===== src/rtl/scan_pkg.sv =====
// Shared state encoding and sizing constants for the scan select generator.
package scan_pkg;

    localparam int SEL_W   = 2;
    localparam int NUM_OUT = 4;

    typedef enum logic [1:0] {
        IDLE      = 2'd0,
        RUN       = 2'd1,
        STEP_WAIT = 2'd2,
        STEP_DONE = 2'd3
    } scan_state_e;

endpackage


===== src/rtl/scan_prescaler.sv =====
// Tick prescaler: counts 0..div_val and emits a registered one-cycle tick at terminal count.
module scan_prescaler #(
    parameter int DIV_W = 8
) (
    input  logic             clk,
    input  logic             rst_n,
    input  logic             clr,
    input  logic             run,
    input  logic [DIV_W-1:0] div_val,
    output logic             tick
);

    logic [DIV_W-1:0] cnt_q, cnt_d;
    logic [DIV_W-1:0] lim_q, lim_d;
    logic             tick_q, tick_d;
    logic             act_q, act_d;

    // run is driven from the parent's next state, so the count register already
    // holds 0 in the first running cycle and tick lines up with count == limit.
    always_comb begin
        cnt_d  = '0;
        lim_d  = lim_q;
        tick_d = 1'b0;
        act_d  = 1'b0;
        if (run && !clr) begin
            act_d = 1'b1;
            if (!act_q || tick_q) begin
                cnt_d  = '0;
                lim_d  = div_val;
                tick_d = (div_val == '0);
            end else begin
                cnt_d  = cnt_q + DIV_W'(1);
                tick_d = ((cnt_q + DIV_W'(1)) == lim_q);
            end
        end
    end

    always_ff @(posedge clk or negedge rst_n) begin
        if (!rst_n) begin
            cnt_q  <= '0;
            lim_q  <= '0;
            tick_q <= 1'b0;
            act_q  <= 1'b0;
        end else begin
            cnt_q  <= cnt_d;
            lim_q  <= lim_d;
            tick_q <= tick_d;
            act_q  <= act_d;
        end
    end

    assign tick = tick_q;

endmodule


===== src/rtl/scan_sel_gen.sv =====
// Scan select generator: free-run or single-step walk over four decoder indices with skip mask.
module scan_sel_gen
    import scan_pkg::*;
#(
    parameter int DIV_W = 8
) (
    input  logic             clk,
    input  logic             rst_n,
    input  logic             en,
    input  logic             mode,
    input  logic [DIV_W-1:0] div_val,
    input  logic [3:0]       skip_mask,
    input  logic             step_req,
    output logic             step_ack,
    output logic             a,
    output logic             b,
    output logic             tick,
    output logic             wrap
);

    scan_state_e      state_q, state_d;
    logic [SEL_W-1:0] idx_q, idx_d;
    logic             wrap_q, wrap_d;
    logic             ack_q, ack_d;
    logic             advance;
    logic             tick_w;
    logic             presc_clr, presc_run;

    logic [SEL_W-1:0] cand_idx [NUM_OUT-1];
    logic [NUM_OUT-2:0] cand_free;
    logic [SEL_W-1:0] next_idx;
    logic             next_wrap;

    // Candidate gi is the index gi+1 positions above the current one (mod 4).
    for (genvar gi = 0; gi < NUM_OUT - 1; gi++) begin : g_cand
        assign cand_idx[gi]  = idx_q + SEL_W'(gi + 1);
        assign cand_free[gi] = ~skip_mask[cand_idx[gi]];
    end

    // Nearest free candidate wins; with none free the index holds and wraps unless all are skipped.
    always_comb begin
        next_idx  = idx_q;
        next_wrap = ~&skip_mask;
        for (int i = NUM_OUT - 2; i >= 0; i--) begin
            if (cand_free[i]) begin
                next_idx  = cand_idx[i];
                next_wrap = (cand_idx[i] < idx_q);
            end
        end
    end

    always_comb begin
        state_d = state_q;
        advance = 1'b0;
        ack_d   = 1'b0;
        if (!en) begin
            state_d = IDLE;
        end else begin
            case (state_q)
                IDLE:      state_d = mode ? STEP_WAIT : RUN;
                RUN: begin
                    advance = tick_w;
                    if (mode) state_d = STEP_WAIT;
                end
                STEP_WAIT: begin
                    if (!mode) begin
                        state_d = RUN;
                    end else if (step_req) begin
                        advance = 1'b1;
                        ack_d   = 1'b1;
                        state_d = STEP_DONE;
                    end
                end
                STEP_DONE: begin
                    if (!step_req) state_d = mode ? STEP_WAIT : RUN;
                end
                default:   state_d = IDLE;
            endcase
        end
        idx_d  = advance ? next_idx : idx_q;
        wrap_d = advance & next_wrap;
    end

    always_ff @(posedge clk or negedge rst_n) begin
        if (!rst_n) begin
            state_q <= IDLE;
            idx_q   <= '0;
            wrap_q  <= 1'b0;
            ack_q   <= 1'b0;
        end else begin
            state_q <= state_d;
            idx_q   <= idx_d;
            wrap_q  <= wrap_d;
            ack_q   <= ack_d;
        end
    end

    assign presc_clr = ~en;
    assign presc_run = (state_d == RUN);

    scan_prescaler #(
        .DIV_W (DIV_W)
    ) u_prescaler (
        .clk     (clk),
        .rst_n   (rst_n),
        .clr     (presc_clr),
        .run     (presc_run),
        .div_val (div_val),
        .tick    (tick_w)
    );

    assign a        = idx_q[1];
    assign b        = idx_q[0];
    assign tick     = tick_w;
    assign wrap     = wrap_q;
    assign step_ack = ack_q;

endmodule


===== config.mk =====
export PLATFORM = asap7
export DESIGN_NAME = scan_sel_gen
export DESIGN_NICKNAME = d
export VERILOG_FILES = /design/src/rtl/scan_pkg.sv /design/src/rtl/scan_prescaler.sv /design/src/rtl/scan_sel_gen.sv
export SDC_FILE = /design/constraint.sdc
export NUM_CORES = 1
export LEC_CHECK = 0
export BUFFER_PORTS_ARGS = -buffer_cell BUFx2_ASAP7_75t_R
export CAP_MARGIN = 10
export CORE_ASPECT_RATIO = 0.8
export CORE_UTILIZATION = 55
export CORNER = TC
export CTS_CLUSTER_SIZE = 28
export DETAILED_ROUTE_END_ITERATION = 10
export PLACE_DENSITY = 0.78
export RECOVER_POWER = 25
export SLEW_MARGIN = 5
export SYNTH_ARGS = -nofsm -noshare
export SYNTH_HDL_FRONTEND = slang
export SYNTH_HIERARCHICAL = 1
export SYNTH_MINIMUM_KEEP_SIZE = 0
export SYNTH_SLANG_ARGS = --single-unit

===== constraint.sdc =====
# times in ps, capacitances in fF
create_clock -name clk -period 610 [get_ports clk]
set_input_delay 91.5 -clock clk [delete_from_list [all_inputs] [get_ports clk]]
set_output_delay 91.5 -clock clk [all_outputs]
set_load 0.5 [all_outputs]

---- Word-level counts from Yosys, hierarchy flattened ----
Index checks and enable logic that the tools add are counted.
storage, ports and cells
  register bits ........................... 24
  output and inout bits ................... 5
  logic and storage cells ................. 64
cells by class
  add/sub/neg operators ................... 4
  $lt $le $gt $ge ......................... 6
  eq/ne operators ......................... 6
  multiplexer cells ....................... 30
  bitwise gates (word level) .............. 1
  reduce and logical (&&, ||, !) cells .... 9
operators with widths
  kind                   number
  $mux W2                9
  $mux W8                2
  $mux W1                14
  $lt A2 B3 Y1 const B   3
  $add A8 B1 Y8 const B  1
  $eq A8 B8 Y1           1
  $logic_not A8 Y1       1
  $pmux W2 S4            1
  $bmux W1 S2            3
  $lt A2 B2 Y1           3
  $add A2 B2 Y2 const B  2
  $eq A2 B1 Y1 const B   2
  $eq A2 B2 Y1 const B   2
  $reduce_and A2 Y1      2
  $reduce_and A4 Y1      1
  $ne A3 B3 Y1 const B   1
  $add A2 B1 Y2 const B  1
  $logic_not A1 Y1       2
  $logic_not A2 Y1       1
  $pmux W1 S2            1
  $and A1 B1 Y1          1
  $logic_and A1 B1 Y1    1
  $logic_or A1 B1 Y1     1

---- Logic depth before layout (Yosys ltp) ----
Gate-level depths: netlist of the first run.
  depth in word-level cells ............... 7
  mapped depth ............................ 9
  depth with buffers taken out ............ 8

---- Cells and area by module ----
Netlist of the first run, hierarchy kept.
by module, submodules not included
  module          instances  cells each  area an instance (um^2)  seq. area each (um^2)
  scan_prescaler  1          82          13.457                   6.823
  scan_sel_gen    1          59          7.144                    2.274

---- Worst setup path after synthesis of the first run ----
OpenSTA, ideal clock, no wires.
  path type ............................... input to register
  start ................................... in step_req
  end ..................................... reg u_prescaler.tick_q, in the netlist u_prescaler/tick
  setup time .............................. 21.3 ps
  arrival time ............................ 290.0 ps
  setup slack ............................. 298.7 ps
  stages on the path ...................... 7
  buffers on the path ..................... 0
  cell sequence ........................... AND2x2 -> AO21x1 -> NOR2x1 -> AND4x1 -> AND3x1 -> AND5x1 -> AO33x2
between the ends
  cells in the longest elaborated chain, start to end .. 7
RTL lines
  what                          RTL line              source
  start, declared               scan_sel_gen.sv:13    input logic step_req,
  $mux W2                       scan_sel_gen.sv:68    end else if (step_req) begin
  $mux W2                       scan_sel_gen.sv:66    if (!mode) begin
  $pmux W2 S4 (*)               scan_sel_gen.sv:59    case (state_q)
  $mux W2 (*)                   scan_sel_gen.sv:56    if (!en) begin
  $eq A2 B1 Y1 (*)              scan_sel_gen.sv:99    assign presc_run = (state_d == RUN);
  named net presc_run           scan_sel_gen.sv:27    logic presc_clr, presc_run;
  $logic_and A1 B1 Y1 (*)       scan_prescaler.sv:25  if (run && !clr) begin
  $mux W1 (*)                   scan_prescaler.sv:25
  named net u_prescaler.tick_d  scan_prescaler.sv:15  logic tick_q, tick_d;
  end signal, assigned          scan_prescaler.sv:47  tick_q <= tick_d;
  end, declared                 scan_prescaler.sv:15
The timed path passes the listed nets; every way through them passes the cells marked *.
A chain may end at the register's enable or synchronous reset.

---- Worst setup path after layout of the first run ----
  start ................................... reg state_q[1]
  end ..................................... reg u_prescaler.tick_q, in the netlist u_prescaler/tick
between the ends
  cells in the longest elaborated chain, start to end .. 7
RTL lines
  what                          RTL line              source
  start, declared               scan_sel_gen.sv:21    scan_state_e state_q, state_d;
  start signal, assigned        scan_sel_gen.sv:91    state_q <= state_d;
  $mux W2                       scan_sel_gen.sv:68
  $mux W2                       scan_sel_gen.sv:66
  $pmux W2 S4 (*)               scan_sel_gen.sv:59
  $mux W2 (*)                   scan_sel_gen.sv:56
  $eq A2 B1 Y1 (*)              scan_sel_gen.sv:99
  named net presc_run           scan_sel_gen.sv:27
  $logic_and A1 B1 Y1 (*)       scan_prescaler.sv:25
  $mux W1 (*)                   scan_prescaler.sv:25
  named net u_prescaler.tick_d  scan_prescaler.sv:15
Marked as above.

==> impl_summary.txt, run 1 <==
----------------------------------------------------
[Setup path]
  Crit path launch type ... flip-flop
  CP Data Arrival Time ... 341 ps
  Kind of end point of the critical path ... flip-flop
  Cell with the largest stage delay on the worst path ... DFFASRHQNx1_ASAP7_75t_R
  Critical Path Max Stage Delay ... 66 ps
  Type of the worst setup path ... flip-flop to flip-flop
  Worst path required time ... 644 ps
  Sequence of cells on the critical path ... INVx1 -> AND2x2 -> AO21x1 -> NOR2x1 -> AND4x1 -> AND3x1 -> AND5x1 -> AO33x2
  Critical path peak fanout ... 8

[Floorplanning]
  Number of core rows ... 19
  Overall die area ... around 66 um2
  Placeable Area ... 34.90 um2
  Die Wd ... between 8 and 9 um
  Starting density of the core ... approximately 59%
  Die Y-Extent ... around 7.5 um
  Number of top-level design ports ... 22

[Hold path]
  Type of the most critical hold path ... primary input to asynchronous set/reset pin

[Routing]
  1st-iter DRT viols ... 18
  Number of routed nets with antenna violations ... 0
  Mean routed wirelength per cell ... about 1.5 um
  Length of routed wiring on M2 ... 128 um
  Total length of routed wires ... about 330 um
  Vias per Instance ... 6.122
  DR WL M3 ... 155 um
  Via count ... 1353
  Detail Route M4 WL ... ~32 um
  DRC Markers ... 0
  Drt first pass iters ... 3

[Yosys]
  Post-synth cell types ... 34
  Largest cells by area after synthesis ... DFFASRHQNx1_ASAP7_75t_R, OA21x2_ASAP7_75t_R, NAND2x1_ASAP7_75t_R, XNOR2x2_ASAP7_75t_R, XOR2x2_ASAP7_75t_R
  Share of Yosys cell area claimed by the top area cell type ... approximately 44%
  Synthesized area ... ~20 um2
  Seq cells post-synth ... 24
  Count of warnings emitted by yosys ... 33
  Avg Synthesized Cell Area ... 0.1461 um2
  Part of the Yosys area used for sequential elements ... 44.16%
  Gate count after technology mapping ... 141
  Dominant cell type by area after synthesis ... DFFASRHQNx1_ASAP7_75t_R

[Clocking]
  CTS tree ... done
  Quantity of gates resized following cts ... 0
  Clk buf depth ... 2
  H-Tree Level Count ... 1
  Number of buffers added for setup after CTS ... 0
  Worst-skew pair later-pin latency ... a little under 50 ps
  Number of sinks handled by clock tree synthesis ... 24
  Clk root buf ... BUFx2_ASAP7_75t_R
  Number of buffers inserted by hold repair at cts ... 0
  Clock transition at path regs ... 40 ps
  Inserted Clock Buffers ... 3

[Pwr]
  Switch share ... 34.37%
  Cell internal pwr ... a little over 0.07 mW
  Net load switching power ... approximately 0.038 mW
  Power density over cell area ... 4577 nW/um2
  Static leakage ... 15.77 nW
  Part of the total power dissipated in combinational logic ... 33.0%
  Clock power share ... 22.3%
  Max VDD drop ... 1327 uV
  Share of power burned in registers ... 44.7%

[Job]
  Max capacitance violation total ... 0

[STA]
  Measured slew at the worst slew-check pin ... between 100 and 150 ps
  Setup TNS ... 0 ps
  Fin crit share ... just over 50%
  Tmin final ... 307.4 ps
  Setup repair after global routing missed its margin ... no
  Count of pins over their slew limit ... 0
  Clock skew after layout ... 4.116 ps
  Final setup violation count ... 0
  Highest clock rate ... roughly 3300 MHz
  Worst slew margin relative to its limit ... 54.73%
  Hold Fails Final Rpt ... 0

[Global routing]
  Residual overflow from global routing ... 0
  Overall routing resource usage ... 6.496%
  First-pass GRT wire length ... between 500 and 600 um
  Pin count of the biggest net entering global routing ... 25
  Vias in the first global route ... 1334

[Final layout]
  Relative area change from synthesis to final layout ... 16.63%
  Filler cells ... approximately 200
  Share of layout cells above drive strength 1 ... 37.70%
  Final-stage net count ... 201
  Final cell count without fillers ... 221
  Number of inserted diodes ... 0

[Placement]
  Weighted congestion at the end of routability-driven global placement ... 0.5055
  Placed Instances ... 217
  Post-detail-place hpwl ... 263 um
  IO buf count ... 21

[Run status]
  Outcome ... finished, final reports clean

----------------------------------------------------
==> worst paths after layout <==
| kind | depth (start not counted) | from | to | slack, ps |
|---|---|---|---|---|
| worst min register to register | 2 | u_prescaler/cnt_q[6] | u_prescaler/cnt_q[6] | 69 |
| worst max register to register | 8 | state_q[1] | u_prescaler/tick | 303 |
| worst max-delay path | 8 | state_q[1] | u_prescaler/tick | 303 |
| min in group clk | 2 | div_val[0] | u_prescaler/lim_q[0] | 58 |
| max in group asynchronous | 1 | rst_n | idx_q[1] | 531 |
| worst min-delay path | 1 | rst_n | u_prescaler/lim_q[6] | 47 |
==> worst max-delay path, delay by kind of cell (launching register included) <==
kind,cells,cell delay [ps]
buffers and inverters,1,13
AND/OR/NAND/NOR,5,157
AO/OA/AOI/OAI,2,55
flip-flops,1,66
==> cell type report <==
cell class / instances / area [um2] / share of cell area [%]
Clock buffer: 4 / 0.3937 / 1.638
Inverter: 19 / 0.8748 / 3.641
Multi-Input combinational cell: 91 / 9.973 / 41.50
Sequential cell: 24 / 9.098 / 37.86
Tap cell: 38 / 1.108 / 4.612
Tie cell: 24 / 1.050 / 4.369
Timing Repair Buffer: 21 / 1.531 / 6.371
==> power groups by stage <==
stage,registers (mW),clock network [mW],logic (mW)
2_1_floorplan,0.0447,0,0.0375
3_3_place_gp,0.0501,0,0.0356
3_5_place_dp,0.0505,0,0.0363
4_1_cts,0.0492,0.0247,0.0364
5_1_grt,0.0497,0.0260,0.0381
6_report,0.0491,0.0245,0.0363
==> cell usage after synthesis (all sizes together) <==
library cell  number
AO31               1
OR4                5
INV               19
AND4               2
OA33               1
NAND3              1
OA211              1
OR5                1
OR2                2
TIEHI              2
OA21              13
DFFASRHQN         24
NAND2             15
AO21               3
AO33               1
BUF                5
NOR2               3
OR3                4
AOI21              1
OAI21              3
XNOR2              8
XOR2               6
AO32               2
AND2              10
AND5               2
AND3               6
==> per-layer routing <==
layer | vias up | GRT usage (%) | part of all wire, %
M4 | 14 | 2.950 | 9.7
M2 | 741 | 14.65 | 39
M3 | 73 | 12.22 | 47
M6 | 0 | 0 | 0
M7 | - | 0 | 0
M5 | 0 | 2.196 | 4.2
M1 | 525 | - | -
==> cell families (layout without fill, tap and decap cells) <==
| kind of cell | Yosys count | after routing | synth area share, % |
|---|---|---|---|
| other cells | 2 | 24 | 0.4246 |
| flops | 24 | 24 | 44.16 |
| compound gates | 26 | 26 | 14.23 |
| buf+inv | 24 | 44 | 7.006 |
| xor+xnor | 14 | 14 | 11.04 |
| simple gates | 51 | 51 | 23.14 |
==> registers in the layout (all words and copies together) (netlist names) <==
| signal | cells |
|---|---|
| idx_q | 2 |
| state_q | 2 |
| step_ack | 1 |
| u_prescaler/act_q | 1 |
| u_prescaler/cnt_q | 8 |
| u_prescaler/lim_q | 8 |
| u_prescaler/tick | 1 |
| wrap | 1 |
==> cells in the final DEF (no fill, tap or decap), types with 2 or more instances in the layout <==
| master | instances |
|---|---|
| TIEHIx1_ASAP7_75t_R | 24 |
| BUFx2_ASAP7_75t_R | 24 |
| OR3x1_ASAP7_75t_R | 4 |
| INVx1_ASAP7_75t_R | 17 |
| DFFASRHQNx1_ASAP7_75t_R | 24 |
| OAI21x1_ASAP7_75t_R | 3 |
| OA21x2_ASAP7_75t_R | 13 |
| XNOR2x1_ASAP7_75t_R | 2 |
| AND4x1_ASAP7_75t_R | 2 |
| NOR2x1_ASAP7_75t_R | 3 |
| XOR2x2_ASAP7_75t_R | 6 |
| AO21x1_ASAP7_75t_R | 3 |
| NAND2x1_ASAP7_75t_R | 15 |
| AO32x1_ASAP7_75t_R | 2 |
| XNOR2x2_ASAP7_75t_R | 6 |
| OR4x1_ASAP7_75t_R | 4 |
| AND3x1_ASAP7_75t_R | 6 |
| AND5x1_ASAP7_75t_R | 2 |
| AND2x2_ASAP7_75t_R | 10 |
==> metrics by stage <==
step | worst slack, ps | total power, mW | hold WS [ps] | instance area (um2) | util [%]
after floorplan | 298.7 | 0.08216 | 69.35 | 21.56 | -
after global placement | 272.0 | 0.08571 | 71.61 | 23.63 | 67.71
after detailed placement | 268.0 | 0.08678 | 71.94 | 23.63 | 67.71
after CTS | 301.7 | 0.1103 | 50.23 | 24.03 | 68.84
after global routing | 293.9 | 0.1138 | 48.82 | 24.03 | 68.84
final | 302.6 | 0.1100 | 47.19 | 24.03 | 68.84
Note: power is estimated with default switching activity, not from simulation.
==> inputs of run 2 (changes only) <==
clock period = 322 ps   (was 610 ps; I/O delays follow)
==> impl_summary.txt, run 2 (synthesis results as in run 1) <==
----------------------------------------------------
[Routing]
  Vias per Instance ... approximately 6.3
  Mean routed wirelength per cell ... approximately 1.5 um
  Drt first pass iters ... 2
  Number of routed nets with antenna violations ... 0
  1st-iter DRT viols ... 28
  Total length of routed wires ... 340 um
  DRC Markers ... 0
  Via count ... 1390

[Job]
  Max capacitance violation total ... 0

[Placement]
  IO buf count ... 21
  Post-detail-place hpwl ... 266.6 um
  Weighted congestion at the end of routability-driven global placement ... 0.5208
  Placed inst area ... 23.81 um2
  Worst slack at placement ... between 20 and 30 ps
  Placed Instances ... 219

[Global routing]
  First-pass GRT wire length ... 576 um
  Residual overflow from global routing ... 0
  Pin count of the biggest net entering global routing ... 25
  Vias in the first global route ... roughly 1300
  Overall routing resource usage ... 6.785%

[STA]
  Post-route worst setup slack ... between 20 and 30 ps
  Final setup violation count ... 0
  Worst slew margin relative to its limit ... a little under three fifths
  Fin Hold WS ... a little under 10 ps
  Hold Fails Final Rpt ... 0
  Clock skew after layout ... 3.918 ps
  Tmin final ... 294.1 ps
  Setup repair after global routing missed its margin ... no
  Count of pins over their slew limit ... 0
  Highest clock rate ... roughly 3400 MHz
  Fin crit share ... around nine tenths
  Setup TNS ... 0 ps
  Measured slew at the worst slew-check pin ... 143.8 ps

[Pwr]
  Static leakage ... 15.93 nW
  Max VDD drop ... roughly 2400 uV
  Total power after layout ... 0.1963 mW
  Power density over cell area ... 8170 nW/um2

[Clocking]
  Worst-skew pair later-pin latency ... between 40 and 50 ps
  Number of buffers added for setup after CTS ... 0
  Number of sinks handled by clock tree synthesis ... 24
  Number of buffers inserted by hold repair at cts ... 0
  Inserted Clock Buffers ... 3
  Quantity of gates resized following cts ... 0
  H-Tree Level Count ... 1
  Clock transition at path regs ... approximately 37 ps
  CTS tree ... done
  Clk buf depth ... 2
  Clk root buf ... BUFx2_ASAP7_75t_R

[Final layout]
  Total non-filler cell area in the finished layout ... 24.03 um2
  Final cell count without fillers ... roughly 220
  Registers with the most flip-flops ... u_prescaler/cnt_q x8, u_prescaler/lim_q x8
  Share of layout cells above drive strength 1 ... 38.04%
  Final-stage net count ... between 200 and 250
  Seq. cell area ... just over 9 um2
  Filler cells ... 187
  Multi-input gate area in the final layout ... 9.973 um2
  Final core area utilization ... between 60 and 70%
  Number of inserted diodes ... 0
  Relative area change from synthesis to final layout ... 16.63%
  Leading cell types in the layout, fill and taps excluded ... BUFx2_ASAP7_75t_R, DFFASRHQNx1_ASAP7_75t_R, TIEHIx1_ASAP7_75t_R

[Floorplanning]
  Starting density of the core ... 59.02%
  Number of core rows ... 19
  Number of top-level design ports ... 22
  Die Y-Extent ... 7.474 um
  Die Wd ... 8.842 um
  Placeable Area ... ~35 um2
  Overall die area ... about 66 um2

[Run status]
  Outcome ... finished, final reports clean

[Setup path]
  Reg2Reg Launch Point ... u_prescaler/cnt_q[1]
  Critical path peak fanout ... 5
  Type of the worst setup path ... flip-flop to flip-flop
  Crit path launch type ... flip-flop
  Worst setup path startpoint ... u_prescaler/cnt_q[1]
  CP Data Arrival Time ... between 300 and 400 ps
  Worst path required time ... 357 ps
  Kind of end point of the critical path ... flip-flop

[Hold path]
  Type of the most critical hold path ... primary input to asynchronous set/reset pin

----------------------------------------------------
run 2: cell types whose count changed in the layout (fill, tap and decap cells not counted), sizes merged:
cell,before,now
BUF,25,26
run 2: final cells by class:
type / count / share of cell area, %
Inverter: 19 / 3.641
Timing Repair Buffer: 23 / 7.100
Tie cell: 24 / 4.369
Multi-Input combinational cell: 91 / 41.50
Clock buffer: 3 / 0.9102
Tap cell: 38 / 4.612
Sequential cell: 24 / 37.86
run 2: metal layers:
metal	routed length, um	up-vias	global-route usage (%)
M7	0	-	0
M6	0	0	0
M5	12	0	1.873
M4	38	14	2.950
M3	159	90	12.45
M2	130	758	16.12
M1	-	528	-
run 2: worst paths after layout:
| check | endpoint | slack (ps) | cells after the start |
|---|---|---|---|
| min in group clk | u_prescaler/lim_q[2] | 18 | 2 |
| worst max-delay path | u_prescaler/tick | 28 | 5 |
| max in group asynchronous | idx_q[1] | 287 | 1 |
| worst min-delay path | u_prescaler/lim_q[1] | 10 | 1 |
| worst min register to register | u_prescaler/cnt_q[6] | 71 | 2 |
| worst max register to register | u_prescaler/tick | 28 | 5 |
run 2: power breakdown:
group          total, mW  switching (mW)  internal [mW]
registers         0.0929          0.0166         0.0763
logic             0.0696          0.0291         0.0405
clock network     0.0338          0.0240        0.00979
total              0.196          0.0697          0.127
run 2: critical path: stages (launching register included):
cell	delay [ps]
DFFASRHQNx1_ASAP7_75t_R	83
OR5x1_ASAP7_75t_R	62
XNOR2x2_ASAP7_75t_R	39
XNOR2x1_ASAP7_75t_R	23
AND5x1_ASAP7_75t_R	43
AO33x2_ASAP7_75t_R	30
==> inputs of run 3 (changes only) <==
BUFFER_PORTS_ARGS = -buffer_cell BUFx4_ASAP7_75t_R   (was -buffer_cell BUFx2_ASAP7_75t_R)
CORE_UTILIZATION = 57   (was 55)
PLACE_DENSITY = 0.81   (was 0.78)
==> impl_summary.txt, run 3 (synthesis results as in run 1) <==
----------------------------------------------------
[Run status]
  Outcome ... finished, final reports clean

[Routing]
  Mean routed wirelength per cell ... approximately 1.4 um
  Vias per Instance ... 5.951
  Total length of routed wires ... 311 um
  Number of routed nets with antenna violations ... 0
  Drt first pass iters ... 3
  Via count ... 1327
  1st-iter DRT viols ... 12
  DRC Markers ... 0

[Hold path]
  Type of the most critical hold path ... primary input to flip-flop

[Pwr]
  Static leakage ... 17.16 nW
  Max VDD drop ... 2304 uV
  Power density over cell area ... 8094 nW/um2

[Final layout]
  Final-stage net count ... 204
  Share of layout cells above drive strength 1 ... about two fifths
  Leading cell types in the layout, fill and taps excluded ... DFFASRHQNx1_ASAP7_75t_R, TIEHIx1_ASAP7_75t_R, BUFx4_ASAP7_75t_R
  Filler cells ... ~190
  Number of inserted diodes ... 0
  Relative area change from synthesis to final layout ... 19.81%
  Registers with the most flip-flops ... u_prescaler/cnt_q x8, u_prescaler/lim_q x8

[Clocking]
  Clock transition at path regs ... 37 ps
  Number of sinks handled by clock tree synthesis ... 24
  Clk buf depth ... 2
  CTS tree ... done
  Number of buffers added for setup after CTS ... 0
  H-Tree Level Count ... 1
  Clk root buf ... BUFx2_ASAP7_75t_R
  Worst-skew pair later-pin latency ... about 48 ps
  Inserted Clock Buffers ... 3

[STA]
  Final setup violation count ... 0
  Fin Hold WS ... 20.16 ps
  Count of pins over their slew limit ... 0
  Worst slew margin relative to its limit ... 57.29%
  Fin crit share ... between 90% and 100%
  Hold Fails Final Rpt ... 0
  Clock skew after layout ... 4.326 ps
  Setup TNS ... 0 ps
  Tmin final ... 290.8 ps
  Highest clock rate ... around 3400 MHz
  Setup repair after global routing missed its margin ... no
  Measured slew at the worst slew-check pin ... 136.7 ps

[Setup path]
  Critical path peak fanout ... 5
  Crit path launch type ... flip-flop
  CP Data Arrival Time ... about 330 ps
  Type of the worst setup path ... flip-flop to flip-flop
  Kind of end point of the critical path ... flip-flop
  Worst path required time ... 357 ps

[Floorplanning]
  Placeable Area ... 34.07 um2
  Overall die area ... 64.33 um2
  Die Wd ... 8.721 um
  Number of top-level design ports ... 22
  Starting density of the core ... 60.46%
  Number of core rows ... 19
  Die Y-Extent ... 7.377 um

[Job]
  Max capacitance violation total ... 0

[Global routing]
  Overall routing resource usage ... 6.497%
  Vias in the first global route ... approximately 1200
  Pin count of the biggest net entering global routing ... 25
  Residual overflow from global routing ... 0
  First-pass GRT wire length ... 533 um

[Placement]
  Weighted congestion at the end of routability-driven global placement ... roughly 0.50
  Post-detail-place hpwl ... roughly 250 um
  IO buf count ... 21

----------------------------------------------------
run 3: changes by cell type in the layout (fill, tap and decap cells not counted):
| cell | previous run | this run |
|---|---|---|
| BUFx4_ASAP7_75t_R | 0 | 20 |
| BUFx2_ASAP7_75t_R | 24 | 5 |
run 3: worst paths after layout:
path	from	to	slack (ps)	depth (start not counted)
worst min register to register	u_prescaler/lim_q[3]	u_prescaler/lim_q[3]	71	2
worst max-delay path	u_prescaler/cnt_q[1]	u_prescaler/tick	31	5
min in group asynchronous	rst_n	u_prescaler/lim_q[1]	25	2
worst max register to register	u_prescaler/cnt_q[1]	u_prescaler/tick	31	5
worst min-delay path	en	step_ack	20	2
max in group asynchronous	rst_n	u_prescaler/cnt_q[5]	269	2
run 3: worst max-delay path, cell delays in order (launching register included):
cell and delay (ps):
DFFASRHQNx1_ASAP7_75t_R 82, OR5x1_ASAP7_75t_R 62, XNOR2x2_ASAP7_75t_R 38, XNOR2x1_ASAP7_75t_R 22, AND5x1_ASAP7_75t_R 43, AO33x2_ASAP7_75t_R 30
run 3: final cells by class:
cell class / instances / area (um2) / share of cell area [%]
Inverter: 19 / 0.8748 / 3.544
Clock buffer: 3 / 0.2187 / 0.8860
Tap cell: 38 / 1.108 / 4.489
Sequential cell: 24 / 9.098 / 36.86
Multi-Input combinational cell: 91 / 9.973 / 40.40
Tie cell: 24 / 1.050 / 4.253
Timing Repair Buffer: 24 / 2.362 / 9.569
run 3: report_power, final:
group | total (mW) | internal [mW] | switching (mW)
clock | 0.0336 | 0.00979 | 0.0239
combinational | 0.0729 | 0.0448 | 0.0281
sequential | 0.0932 | 0.0763 | 0.0169
run 3: stage by stage:
step	std cells	total power [mW]	cell area [um2]	setup slack, ps	utilization [%]
after floorplan	163	0.1556	21.56	34.51	-
after global placement	219	0.1670	24.42	38.50	71.67
after detailed placement	219	0.1683	24.42	33.99	71.67
after CTS	222	0.2004	24.64	32.42	72.31
after global routing	223	0.2071	24.68	21.10	72.44
final	223	0.1998	24.68	31.25	72.44
run 3: repair_timing:
action / CTS / global route
gates resized for setup: 0 / 0
endpoints found under the hold margin: 0 / 9
hold buffers: 0 / 1
run 3: layer usage:
metal	GRT usage, %	vias up	routed length [um]
M1	-	529	-
M2	15.94	718	136
M3	11.45	64	136
M4	3.040	16	28
M5	1.571	0	9
M6	0	0	0
M7	0	-	0
